**src/rtl/any1_pkg.sv**
```systemverilog
`default_nettype none
// any1_pkg: shared value/point types and transform-scheduler state encoding.
package any1_pkg;

  typedef logic [31:0] Value;

  typedef struct packed {
    Value x;
    Value y;
    Value z;
  } Point;

  localparam int XFS_TAGW = 4;
  localparam int XFS_ADRW = 6;

  typedef logic [XFS_TAGW-1:0] xfs_tag_t;

  typedef enum logic [1:0] {
    XFS_RUN   = 2'd0,
    XFS_DRAIN = 2'd1,
    XFS_CFG   = 2'd2,
    XFS_ACK   = 2'd3
  } xfs_state_t;

endpackage
`default_nettype wire

```
**src/rtl/any1_xfsched_fifo.sv**
```systemverilog
`default_nettype none
// any1_xfsched_fifo: result FIFO for the transform scheduler.
// Revision: 1.0
module any1_xfsched_fifo #(
  parameter int DEPTH = 2,
  parameter int WIDTH = 8
) (
  input  logic                     clk_i,
  input  logic                     rst_i,
  input  logic                     push,
  input  logic [WIDTH-1:0]         push_dat,
  input  logic                     pop,
  output logic [WIDTH-1:0]         head,
  output logic                     full,
  output logic                     empty,
  output logic [$clog2(DEPTH):0]   count
);

  localparam int AW = $clog2(DEPTH);

  logic [WIDTH-1:0] mem [DEPTH];
  logic [AW-1:0]    wr_ptr;
  logic [AW-1:0]    rd_ptr;
  logic             do_push;
  logic             do_pop;

  assign empty   = (count == '0);
  assign full    = (count == (AW+1)'(DEPTH));
  assign do_pop  = pop && !empty;
  // A push onto a full FIFO is legal when the same cycle pops.
  assign do_push = push && (!full || do_pop);
  assign head    = mem[rd_ptr];

  always_ff @(posedge clk_i) begin
    if (rst_i) begin
      wr_ptr <= '0;
      rd_ptr <= '0;
      count  <= '0;
    end else begin
      if (do_push) wr_ptr <= wr_ptr + AW'(1);
      if (do_pop)  rd_ptr <= rd_ptr + AW'(1);
      case ({do_push, do_pop})
        2'b10:   count <= count + (AW+1)'(1);
        2'b01:   count <= count - (AW+1)'(1);
        default: count <= count;
      endcase
    end
  end

  always_ff @(posedge clk_i) begin
    if (do_push) mem[wr_ptr] <= push_dat;
  end

endmodule
`default_nettype wire

```
**src/rtl/any1_xform_sched.sv**
```systemverilog
`default_nettype none
// any1_xform_sched: arbitrates CPU/graphics point requests onto a shared transform unit.
// Define ANY1_XFSCHED_ROUNDROBIN_EN for round-robin arbitration (default: requester 0 fixed priority).
module any1_xform_sched
  import any1_pkg::*;
#(
  parameter int FIFO_DEPTH = 2,
  parameter int TAGW       = 4
) (
  input  logic                 clk_i,
  input  logic                 rst_i,
  input  logic [1:0]           req_valid_i,
  output logic [1:0]           req_ready_o,
  input  Point [1:0]           req_pt_i,
  input  logic [1:0][TAGW-1:0] req_tag_i,
  output logic                 rsp_valid_o,
  input  logic                 rsp_ready_i,
  output Point                 rsp_pt_o,
  output logic                 rsp_id_o,
  output logic [TAGW-1:0]      rsp_tag_o,
  input  logic                 cfg_req_i,
  input  logic                 cfg_we_i,
  input  logic [5:0]           cfg_adr_i,
  input  Value                 cfg_dat_i,
  output logic                 cfg_ack_o,
  output Value                 cfg_dat_o,
  output logic                 xf_wr_o,
  output logic [5:0]           xf_adr_o,
  output Value                 xf_dat_o,
  input  Value                 xf_dat_i,
  output Point                 xf_pt_o,
  input  Point                 xf_pt_i
);

  localparam int CW = $clog2(FIFO_DEPTH) + 1;
  localparam int EW = 1 + TAGW + $bits(Point);

  xfs_state_t      state;
  xfs_state_t      state_nx;
  logic            prefer;
  logic            gnt_id;
  logic            can_accept;
  logic            grant;
  logic            inflight;
  logic            infl_id;
  logic [TAGW-1:0] infl_tag;
  logic            fifo_full;
  logic            fifo_empty;
  logic            pop;
  logic [CW-1:0]   fifo_count;
  logic [CW:0]     occupancy;
  logic [EW-1:0]   fifo_head;

  assign pop = rsp_valid_o && rsp_ready_i;

  // Credit: the point in the transform plus stored results, minus a pop this cycle.
  assign occupancy = {1'b0, fifo_count} + {{CW{1'b0}}, inflight} - {{CW{1'b0}}, pop};

  assign can_accept = !rst_i && (state == XFS_RUN) && !cfg_req_i &&
                      (!fifo_full || pop) && (occupancy < (CW+1)'(FIFO_DEPTH));

`ifdef ANY1_XFSCHED_ROUNDROBIN_EN
  logic rr_ptr;

  always_ff @(posedge clk_i) begin
    if (rst_i)      rr_ptr <= 1'b0;
    else if (grant) rr_ptr <= ~gnt_id;
  end

  assign prefer = rr_ptr;
`else
  assign prefer = 1'b0;
`endif

  always_comb begin
    gnt_id = prefer;
    if (!req_valid_i[prefer] && req_valid_i[~prefer]) gnt_id = ~prefer;
  end

  assign grant       = can_accept && req_valid_i[gnt_id];
  assign req_ready_o = can_accept ? (gnt_id ? 2'b10 : 2'b01) : 2'b00;
  assign xf_pt_o     = req_pt_i[gnt_id];

  // Side pipeline: id/tag travel alongside the point through the 1-cycle transform.
  always_ff @(posedge clk_i) begin
    if (rst_i) begin
      inflight <= 1'b0;
      infl_id  <= 1'b0;
      infl_tag <= '0;
    end else begin
      inflight <= grant;
      infl_id  <= gnt_id;
      infl_tag <= req_tag_i[gnt_id];
    end
  end

  any1_xfsched_fifo #(
    .DEPTH (FIFO_DEPTH),
    .WIDTH (EW)
  ) u_fifo (
    .clk_i    (clk_i),
    .rst_i    (rst_i),
    .push     (inflight),
    .push_dat ({infl_id, infl_tag, xf_pt_i}),
    .pop      (pop),
    .head     (fifo_head),
    .full     (fifo_full),
    .empty    (fifo_empty),
    .count    (fifo_count)
  );

  assign {rsp_id_o, rsp_tag_o, rsp_pt_o} = fifo_head;
  assign rsp_valid_o = !fifo_empty;

  always_ff @(posedge clk_i) begin
    if (rst_i) state <= XFS_RUN;
    else       state <= state_nx;
  end

  always_comb begin
    state_nx = state;
    case (state)
      XFS_RUN:   if (cfg_req_i) state_nx = XFS_DRAIN;
      XFS_DRAIN: if (!inflight) state_nx = XFS_CFG;
      XFS_CFG:   state_nx = XFS_ACK;
      XFS_ACK:   state_nx = XFS_RUN;
      default:   state_nx = XFS_RUN;
    endcase
  end

  // Transform-unit config port is loaded on the edge entering CFG so it is valid during CFG.
  always_ff @(posedge clk_i) begin
    if (rst_i) begin
      xf_wr_o   <= 1'b0;
      xf_adr_o  <= '0;
      xf_dat_o  <= '0;
      cfg_dat_o <= '0;
    end else begin
      xf_wr_o <= 1'b0;
      if (state == XFS_DRAIN && !inflight) begin
        xf_wr_o  <= cfg_we_i;
        xf_adr_o <= cfg_adr_i;
        xf_dat_o <= cfg_dat_i;
      end
      if (state == XFS_CFG) cfg_dat_o <= xf_dat_i;
    end
  end

  assign cfg_ack_o = (state == XFS_ACK);

endmodule
`default_nettype wire

```
**config.mk**
```make
export PLATFORM = asap7
export DESIGN_NAME = any1_xform_sched
export DESIGN_NICKNAME = d
export VERILOG_FILES = /design/src/rtl/any1_pkg.sv /design/src/rtl/any1_xfsched_fifo.sv /design/src/rtl/any1_xform_sched.sv
export SDC_FILE = /design/constraint.sdc
export NUM_CORES = 1
export LEC_CHECK = 0
export BUFFER_PORTS_ARGS = -buffer_cell BUFx2_ASAP7_75t_R
export CAP_MARGIN = 15
export CORE_MARGIN = 1
export CORE_UTILIZATION = 40
export CORNER = BC
export DETAILED_ROUTE_END_ITERATION = 6
export PLACE_DENSITY = 0.8
export SLEW_MARGIN = 20
export SYNTH_ARGS = -nofsm -noshare
export SYNTH_HDL_FRONTEND = slang
export SYNTH_HIERARCHICAL = 1
export SYNTH_MINIMUM_KEEP_SIZE = 0
export SYNTH_SLANG_ARGS = --single-unit
```
**constraint.sdc**
```tcl
# times in ps, capacitances in fF
create_clock -name clk_i -period 480 [get_ports clk_i]
set_input_delay 96 -clock clk_i [delete_from_list [all_inputs] [get_ports clk_i]]
set_output_delay 96 -clock clk_i [all_outputs]
set_load 5 [all_outputs]
```
======== Word-level counts from Yosys, hierarchy flattened ========
Memories as Yosys holds them, arrays and structs flattened. A register that Yosys moved wholly into a read port is not among the register bits.
Index checks and enable logic that the tools add are counted.
cells by class
  magnitude comparators ................... 2
  shift operators ......................... 0
  eq/ne operators ......................... 8
  $add $sub $neg .......................... 6
  mux-type cells .......................... 17
  bitwise operators ....................... 1
  reduce and logical (&&, ||, !) cells .... 23
  divide/modulo/power cells ............... 0
  multipliers ............................. 0
operator list
  kind                                                         number
  two-way mux 96 bit                                           2
  logical AND 1 bit                                            10
  equality test 2 bit (second input constant)                  4
  two-way mux 2 bit                                            4
  two-way mux 4 bit                                            2
  case mux 2 bit (4 select lines)                              1
  two-way mux 1 bit                                            7
  logical NOT 1 bit                                            6
  equality test 2 x 1 -> 1 bit (second input constant)         2
  logical NOT 2 bit                                            2
  != test 2 bit (second input constant)                        2
  case mux 2 bit (2 select lines)                              1
  adder 2 x 1 -> 3 bit                                         1
  less-than comparator 3 x 2 -> 1 bit (second input constant)  1
  subtractor 3 x 1 -> 3 bit                                    1
  adder 1 bit (second input constant)                          2
  adder 2 x 1 -> 2 bit (second input constant)                 1
  logical OR 1 bit                                             2
  less-than comparator 1 x 2 -> 1 bit (second input constant)  1
  AND reduction 2 bit                                          1
  nonzero test 2 bit                                           1
  OR reduction 2 bit                                           1
  subtractor 2 x 1 -> 2 bit (second input constant)            1
  NOT 1 bit                                                    1
word-level totals
  input bits .............................. 373
  bits in read-only memories .............. 0
  latch bits .............................. 0
  bits in writable memories ............... 202
  logic and storage cells ................. 69
  memories ................................ 1
  register bits after elaboration ......... 83
memories
  name        depth  bits a word  read ports  clocked after Yosys merged registers in  wr ports  RTL line                 RTL
  u_fifo.mem  2      101          1           1                                        1         any1_xfsched_fifo.sv:21  logic [WIDTH-1:0] mem [DEPTH];

======== Logic depth before layout (Yosys ltp) ========
Gate-level depths: netlist of the first run.
  depth in word-level cells ............... 8
  mapped depth ............................ 10

======== By module ========
The synthesis of the first run kept the hierarchy.
modules (own cells, without submodules)
  module             instances  area each (um^2)  cells each  seq. area each (um^2)
  any1_xfsched_fifo  1          131.832           1019        60.361
  any1_xform_sched   1          65.391            586         23.036

======== Worst setup path before layout of the first run ========
OpenSTA, ideal clock, no wires.
  path type ............................... input to output
  start point ............................. in req_valid_i[0]
  end point ............................... out xf_pt_o[31] (netlist bit)
  arrival ................................. 194.7 ps
  path slack .............................. 189.3 ps
  cell stages on the path ................. 5
  cells stage by stage .................... INVx1 BUFx2 BUFx2 AND3x1 AO21x1
RTL lines
  element          RTL line                RTL
  start, declared  any1_xform_sched.sv:12  input logic [1:0] req_valid_i,
  end, declared    any1_xform_sched.sv:31  output Point xf_pt_o,

==> flow_summary.yaml, run 1 <==
power_and_ir_drop:
  finalPower_uw: 3530
  p_leak_uw: 0.150
  ir_worst_vdd_uv: 4600
  cellPowerDensity_nw_per_um2: 14400
global_routing:
  grtUsageTotal_pct: 12.9
  grt_pass1_wl_mm: 9.34
  first_global_vias: 15600
  grt_max_degree: 104
  grt-ovfl-total: 0
placement:
  portBuffers: 644
  dp_hpwl_mm: 5.16
  gp_congestion: 0.711
  post_dp_cell_area_sq_um: 239
  post-place-ws_ps: 113
final_layout:
  diodes: 0
  seq_area_sq_um: 83.4
  fin_area_sq_um: 246
  fillCellCount: 2445
  layout.nets: 2523
  fin_util_pct: 50.8
  multi_input_area_sq_um: 92.7
  layout-drive-gt1-share_pct: 48.1
  syn2layout_area_growth_pct: 24.7
drt:
  wl_per_cell_um: 2.83
  vias_per_cell: 7.38
  drt-pass1-iter-count: 6
  drc: 0
  postRouteAntennaNets: 0
  drtIter0Drc: 460
  dr_total_vias: 17100
  drt_wl_total_mm: 6.56
logic_synthesis:
  synth_warnings: 33
  yosysMostFrequentCell: "DFFHQNx1"
  syn_inst: 1605
  yosysSeqAreaShare_pct: 42.3
  ys_top_cells_by_area: "DFFHQNx1, OA21x2, AO21x1, NOR2x1, AND3x1"
  syn_area_sq_um: 197
  ys_ff_latch: 286
  synth_ff_type: "DFFHQNx1"
  syn-num-nets: 1978
  synth.distinct_cells: 28
  ys_top_cells_by_count: "DFFHQNx1, AO21x1, OA21x2"
  synthArstFlopShare_pct: 0
  synth.avg_cell_area_sq_um: 0.123
  netlist.area_leader.share_pct: 42.3
  synth_top_area_cell: "DFFHQNx1"
clock_tree:
  ctsHtreeMaxLevel: 1
  cts_sinks: 286
  cts-root-buf: "BUFx8"
  cts_tree: "built"
  cts.repair.resized: 0
  post-cts-setup-buffers: 0
  cts_hold_buf: 0
  clk_pin_slew_worst_paths_ps: 13
  clk_latency_ps: 68
  cts_inserted_buffers: 17
  ctsLongestPathBuffers: 3
timing:
  hold_viol_final: 0
  period_share_pct: 80.7
  fin_skew_ps: 9.10
  postLayoutSetupSlackWorst_ps: 92.7
  tightest_slew_ps: 195
  timing.setup.tns_ps: 0
  rsz0062_at_grt: "no"
  slew_viol_final: 0
  max_freq_mhz: 2580
  setup_violations: 0
  slew_headroom_pct: 39.1
  finalCriticalPeriod_ps: 387
hold_path:
  hold_path.class: "primary input to register"
floorplan:
  initial_core_util_pct: 40.7
  coreArea_sq_um: 484
  fp.dieH_um: 24.2
  io_pins: 645
  die-area_sq_um: 586
  fp.dieW_um: 24.2
  rows: 81
setup_path:
  crit_arrival_ps: 291
  setup.worst_path.end_class: "output pin"
  start_kind: "primary input"
  crit_type: "primary input to output pin"
  cp_max_fo: 76
  required_ps: 384
flow_run:
  max_cap_violations: 0
run_status:
  status: "finished, final reports clean"
[layer usage]
metal	GRT usage (%)	vias to the layer above	wire length [um]	share of wire (%)
M7	0	-	0	0
M6	0	2	6	0.091
M5	5.09	10	510	7.8
M4	7.93	450	1080	16
M3	25.0	1602	2910	44
M2	25.4	8675	2050	31
M1	-	6394	-	-
[layout by cell type (no fill, tap or decap), types with 2 or more instances in the layout]
| cell | instances |
|---|---|
| NAND2x1 | 102 |
| OR3x1 | 103 |
| OR2x2 | 39 |
| XNOR2x2 | 2 |
| INVx1 | 185 |
| BUFx16f | 15 |
| BUFx8 | 3 |
| AND2x2 | 9 |
| BUFx3 | 8 |
| DFFHQNx1 | 284 |
| AND3x1 | 104 |
| AOI21x1 | 3 |
| AND4x1 | 4 |
| BUFx12 | 2 |
| INVx2 | 3 |
| BUFx2 | 647 |
| BUFx6f | 12 |
| OA21x2 | 210 |
| INVx3 | 2 |
| NOR2x1 | 104 |
| OA211x2 | 72 |
| AO21x1 | 230 |
| BUFx4f | 4 |
[critical path, cell delays in order]
cell	delay, ps
BUFx2	13
INVx2	31
BUFx6f	32
AND3x1	32
AO21x1	13
BUFx2	20
[sequential cells by signal, summed over array words and instances, names as in the netlist, 2 cells and up, named ones only]
register and cells:
xf_dat_o 32, u_fifo/count 2, infl_tag 4, u_fifo/mem 202
cfg_dat_o 32, state 2, xf_adr_o 6
[metrics by stage]
step	hold slack (ps)	cells
finish	41.2	2322
global placement	45.3	2292
global route	35.0	2322
detailed placement	45.5	2292
floorplan	43.8	1605
CTS	38.5	2321
[cell type report]
class	instances	share of cell area [%]
inverter	190	3.43
multi-input combinational	990	37.7
clock inverter	3	0.326
timing repair buffer	665	20.2
sequential	286	33.9
tap	162	1.92
clock buffer	26	2.51
[kinds of logic (layout without fill, tap and decap cells)]
| kind of cell | count (synthesis) | after routing | share of synthesized area, % |
|---|---|---|---|
| DFF | 286 | 286 | 42.3 |
| xor gates and xnor gates | 3 | 3 | 0.244 |
| buffers and inverters | 329 | 884 | 10.8 |
| and+or+nand+nor | 469 | 469 | 20.9 |
| AOI/OAI and AO/OA | 518 | 518 | 25.8 |
[report_power, final]
| part | leakage, uW | internal (uW) | switching, uW | total [uW] |
|---|---|---|---|---|
| clock network | 0.00631 | 358 | 328 | 686 |
| logic | 0.0991 | 666 | 689 | 1350 |
| registers | 0.0444 | 1350 | 137 | 1490 |
[path summary, 6_finish.rpt]
| check | start | endpoint | slack (ps) | cells after the start |
|---|---|---|---|---|
| hold reg to reg | infl_tag[1] | u_fifo/mem[0][97] | 42 | 2 |
| setup reg to reg | u_fifo/count[0] | u_fifo/mem[0][26] | 174 | 7 |
| hold / removal | cfg_we_i | xf_wr_o | 41 | 2 |
| setup / recovery | req_valid_i[0] | xf_pt_o[34] | 93 | 6 |
No activity file was read; power rests on OpenSTA's default activity.
==> run 2, diff against run 1 <==
ABC_AREA = 1   (was not set)
clock period = 380 ps   (was 480 ps; I/O delays follow)
==> run 2 against run 1 <==
Against the previous run:
- area after synthesis is 0.59% lower
- power rose by 34%
- sequential cell count unchanged
- first-iteration DRC count fell by 3.5%
- die area fell by 0.54%
- utilization barely moved
- critical path depth decreased by 2
- cell area is 0.33% lower
- critical endpoint is now rsp_pt_o[71]
- largest cell class unchanged
==> flow_summary.yaml, run 2 <==
logic_synthesis:
  yosysSeqAreaShare_pct: 42.5
  yosysMostFrequentCell: "AO21x1"
  syn-num-nets: 1971
  ys_top_cells_by_area: "DFFHQNx1, AO21x1, NOR2x1, AND3x1, INVx1"
  synth.distinct_cells: 27
  synth.avg_cell_area_sq_um: 0.123
  netlist.area_leader.share_pct: 42.5
  synth_warnings: 33
  ys_top_cells_by_count: "AO21x1, NOR2x1, DFFHQNx1"
  syn_area_sq_um: 196
  syn_inst: 1598
  synth_ff_type: "DFFHQNx1"
  ys_ff_latch: 286
  synthArstFlopShare_pct: 0
  synth_top_area_cell: "DFFHQNx1"
setup_path:
  cp_slowest_cell: "DFFHQNx3"
  crit_cells: 4
  required_ps: 304
  ff2ff_path_depth: 7
  start_kind: "register"
  crit_arrival_ps: 257
  cp_max_fo: 52
  cp_num_buf_inv: 2
  crit-reg2reg-launch: "u_fifo/count[0]"
  critPathTopFamily: "flip-flops"
  rr_endpoint: "u_fifo/mem[1][40]"
  path_cells: "BUFx6f, NOR2x1, AO21x1, BUFx2"
  setup.worst_path.end_class: "output pin"
  r2r_slack_ps: 92
  critPathMaxStageDelay_ps: 77
  crit_type: "register to output pin"
global_routing:
  grt.busiest_layer: "M3"
  grt_max_degree: 69
  use_m3_pct: 25.7
  first_global_vias: 15500
  grt-ovfl-total: 0
  grt_util_m4_pct: 7.20
  grtUsageTotal_pct: 12.5
  grt_pass1_wl_mm: 9.01
  use_m2_pct: 20.5
clock_tree:
  cts.repair.resized: 0
  ctsHtreeMaxLevel: 1
  clk_pin_slew_worst_paths_ps: 15
  post-cts-setup-buffers: 0
  ctsLongestPathBuffers: 3
  cts_hold_buf: 0
  clk_latency_ps: 65
  cts_tree: "built"
  cts_inserted_buffers: 16
  cts-root-buf: "BUFx8"
  cts_sinks: 286
floorplan:
  fp.dieH_um: 24.1
  die-area_sq_um: 583
  fp.dieW_um: 24.1
  coreArea_sq_um: 483
  initial_core_util_pct: 40.6
  io_pins: 645
  rows: 81
drt:
  route.m3.wl_mm: 2.93
  drtIter0Drc: 444
  postRouteAntennaNets: 0
  drt_wl_total_mm: 6.31
  drc: 0
  drt-m2-wl_mm: 1.73
  m4_length_um: 883
  dr_total_vias: 16100
  vias_per_cell: 6.87
  drt-pass1-iter-count: 4
  wl_per_cell_um: 2.70
flow_run:
  max_cap_violations: 0
final_layout:
  diodes: 0
  stdcell_count: 2338
  layout-drive-gt1-share_pct: 37.6
  syn2layout_area_growth_pct: 25.1
  layout.nets: 2540
  top_regs: "u_fifo/mem: 202 flops, cfg_dat_o: 32 flops, xf_dat_o: 32 flops"
  largest_register: "u_fifo/mem"
  final_cell_mix: "BUFx2, AO21x1, NOR2x1"
  largest_reg_flops: 202
  final_common_cell: "BUFx2"
  fin_util_pct: 50.8
timing:
  hold_viol_final: 0
  slew_viol_final: 0
  whs_ps: 20.5
  period_share_pct: 87.6
  rsz0062_at_grt: "no"
  setup_violations: 0
  postLayoutSetupSlackWorst_ps: 47.0
  max_freq_mhz: 3000
  slew_headroom_pct: 37.1
  tightest_slew_ps: 201
  fin_skew_ps: 6.24
  finalCriticalPeriod_ps: 333
  timing.setup.tns_ps: 0
hold_path:
  holdPathStages: 2
  hold_path.startpoint: "cfg_we_i"
  hold_end: "xf_wr_o"
  hold_path.class: "primary input to register"
power_and_ir_drop:
  p_leak_uw: 0.140
  cellPowerDensity_nw_per_um2: 19300
  pwr-share-clk_pct: 18.1
  p_seq_share_pct: 44.9
  p_sw_uw: 1620
  internal-power_uw: 3100
  p_sw_share_pct: 34.3
  ir_worst_vdd_uv: 14600
  p_comb_share_pct: 36.9
placement:
  post-place-ws_ps: 75.7
  dp_hpwl_mm: 5.21
  portBuffers: 644
  dp_cells: 2311
  gp_congestion: 0.866
run_status:
  status: "finished, final reports clean"
## run 2: cell types whose count changed in the layout (fill, tap and decap cells not counted), sizes merged, moves of 11 or more
cell | previous run | this run
NOR2 | 105 | 315
AO21 | 230 | 401
OA21 | 210 | 73
OR3 | 104 | 2
NAND2 | 103 | 7
OA211 | 72 | 1
OAI21 | 0 | 42
AOI21 | 3 | 42
OR2 | 39 | 0
INV | 191 | 202
## run 2: cells by family after synthesis
kind of cell	after synthesis	share of synthesized area, %
AO/OA/AOI/OAI	559	27.0
AND/OR/NAND/NOR	432	19.6
buffers and inverters	319	10.8
flip-flops	286	42.5
XOR/XNOR	2	0.164
## run 2: cell type report
| cell class | count | area (sq um) |
|---|---|---|
| tap | 162 | 4.72 |
| multi-input combinational | 993 | 91.6 |
| timing repair buffer | 674 | 50.3 |
| fill | 2484 | 238 |
| sequential | 286 | 83.4 |
| clock inverter | 6 | 0.700 |
| clock buffer | 21 | 5.72 |
| inverter | 196 | 8.69 |
## run 2: how the worst max path moves through the flow
stage,startpoint,to
after floorplan,req_valid_i[1],xf_pt_o[55]
after global placement,req_valid_i[0],req_ready_o[0]
after detailed placement,req_valid_i[0],req_ready_o[0]
after CTS,u_fifo/count[0],req_ready_o[1]
after global routing,u_fifo/count[0],req_ready_o[1]
final,register,rsp_pt_o[71]
## run 2: worst reg2reg max path: cells and delay by family (launching register included)
kind,cells,stage delay (ps)
buf+inv,1,38
compound gates,2,43
flops,1,60
simple gates,4,136
## run 2: power by group through the flow
stage / clock, uW / sequential (uW) / combinational (uW)
after floorplan: 0 / 2140 / 1330
after global placement: 0 / 2150 / 1730
after detailed placement: 0 / 2160 / 1740
after CTS: 865 / 2120 / 1750
after global routing: 896 / 2140 / 1810
final: 856 / 2120 / 1740
## run 2: per-layer routing
metal	part of all wire [%]	vias up
M7	0.56	-
M2	27	7965
M6	0.063	14
M4	14	434
M3	46	1332
M1	-	6287
M5	11	20
## run 2: stage by stage
step / instance area (sq um) / power [uW]
finish: 245 / 4720
global route: 245 / 4850
CTS: 245 / 4740
detailed placement: 239 / 3900
global placement: 239 / 3880
floorplan: 196 / 3470
==> run 3, diff against run 2 <==
GPL_TIMING_DRIVEN = 0   (was not set)
==> run 3 against run 2 <==
Against the previous run:
- clock skew up 1.1 ps
- sequential share of layout area down 1.2 points
- power increased by 0.80%
- global-route usage grew 0.46 points
- utilization rose by 1.9 points
- worst setup slack gained 18 ps
- combinational power up 3%
- fmax rose by 5.7%
- cell area increased by 3.7%
- sequential power hardly changed
- die area unchanged
==> flow_summary.yaml, run 3 (synthesized netlist as in run 2, its figures left out) <==
drt:
  m4_length_um: 889
  route.m3.wl_mm: 3.12
  drt-pass1-iter-count: 4
  wl_per_cell_um: 2.70
  dr_total_vias: 16700
  vias_per_cell: 6.87
  dr.max_layer_used: "M5"
  drt-m2-wl_mm: 1.88
  postRouteAntennaNets: 0
  drc: 0
  drt_wl_total_mm: 6.55
  drtIter0Drc: 280
placement:
  gp_congestion: 0.757
  dp_hpwl_mm: 5.47
  portBuffers: 643
  dp_cells: 2403
  post_dp_cell_area_sq_um: 248
global_routing:
  grtUsageTotal_pct: 13.0
  grt_max_degree: 27
  grt-ovfl-total: 0
  first_global_vias: 16100
  grt_pass1_wl_mm: 9.36
timing:
  timing.setup.tns_ps: 0
  finalCriticalPeriod_ps: 315
  tightest_slew_ps: 56.0
  slew_headroom_pct: 82.5
  setup_violations: 0
  whs_ps: 21.0
  hold_viol_final: 0
  fin_skew_ps: 7.36
  rsz0062_at_grt: "no"
  slew_viol_final: 0
  period_share_pct: 82.9
  max_freq_mhz: 3170
final_layout:
  layout.nets: 2632
  largest_reg_flops: 202
  fin_area_sq_um: 254
  top_regs: "u_fifo/mem: 202 flops, cfg_dat_o: 32 flops, xf_dat_o: 32 flops"
  final_cell_mix: "BUFx2, AO21x1, NOR2x1"
  diodes: 0
  largest_register: "u_fifo/mem"
  layout-drive-gt1-share_pct: 40.0
  final_common_cell: "BUFx2"
  stdcell_count: 2429
  fillCellCount: 2419
  syn2layout_area_growth_pct: 29.6
power_and_ir_drop:
  cellPowerDensity_nw_per_um2: 18700
  ir_worst_vdd_uv: 12300
  p_leak_uw: 0.150
  finalPower_uw: 4760
floorplan:
  io_pins: 645
  rows: 81
  initial_core_util_pct: 40.6
  fp.dieW_um: 24.1
  fp.dieH_um: 24.1
  die-area_sq_um: 583
  coreArea_sq_um: 483
setup_path:
  cp_slowest_cell: "DFFHQNx1"
  crit_top_cell: "INVx1"
  cp_num_buf_inv: 5
  start_kind: "register"
  required_ps: 304
  critPathMaxStageDelay_ps: 37
  cp_max_fo: 6
  path_cells: "BUFx4f, INVx1, INVx1, NAND2x1, INVx1, AOI21x1, NOR2x1, NOR3x1, BUFx2"
  crit_arrival_ps: 239
  setup.worst_path.end_class: "output pin"
  critPathTopFamily: "buffers and inverters"
  crit_type: "register to output pin"
clock_tree:
  clk_latency_ps: 66
  cts_sinks: 286
  cts_inserted_buffers: 16
  clk_pin_slew_worst_paths_ps: 15
  cts_hold_buf: 0
  post-cts-setup-buffers: 0
  ctsLongestPathBuffers: 3
  cts_tree: "built"
  cts-root-buf: "BUFx8"
  ctsHtreeMaxLevel: 1
  cts.repair.resized: 0
run_status:
  status: "finished, final reports clean"
hold_path:
  hold_path.class: "primary input to register"
flow_run:
  max_cap_violations: 0
-- run 3: through the flow --
step	worst slack [ps]	utilization, %
2_1_floorplan	130	-
3_3_place_gp	90.7	51.3
3_5_place_dp	89.8	51.3
4_1_cts	61.3	52.6
5_1_grt	54.5	52.6
6_report	65.0	52.6
-- run 3: final cells by class --
class	instances	area [sq um]	share of cell area, %
Sequential cell	286	83.4	32.8
Clock inverter	7	0.816	0.321
Timing Repair Buffer	643	46.9	18.4
Tap cell	162	4.72	1.86
Multi-Input combinational cell	993	91.6	36.0
Inverter	196	8.69	3.42
Clock buffer	19	5.69	2.24
Buffer	123	12.4	4.88
-- run 3: worst paths after layout --
path | startpoint | depth (start not counted) | endpoint | slack [ps]
worst max register to register | u_fifo/count[0] | 9 | u_fifo/mem[1][91] | 146
worst min register to register | xf_dat_o[12] | 1 | xf_dat_o[12] | 36
worst max-delay path | u_fifo/count[0] | 9 | req_ready_o[0] | 65
worst min-delay path | cfg_we_i | 2 | xf_wr_o | 21
-- run 3: layer usage --
layer,up-vias,GRT usage (%)
M3,1400,27.3
M4,408,6.46
M6,0,0
M1,6470,-
M7,-,0
M2,8403,22.6
M5,0,7.63
-- run 3: power by group --
group / switching [uW] / leakage (uW) / internal, uW
Sequential: 301 / 0.0443 / 1820
Combinational: 914 / 0.0995 / 872
Clock: 414 / 0.00620 / 438
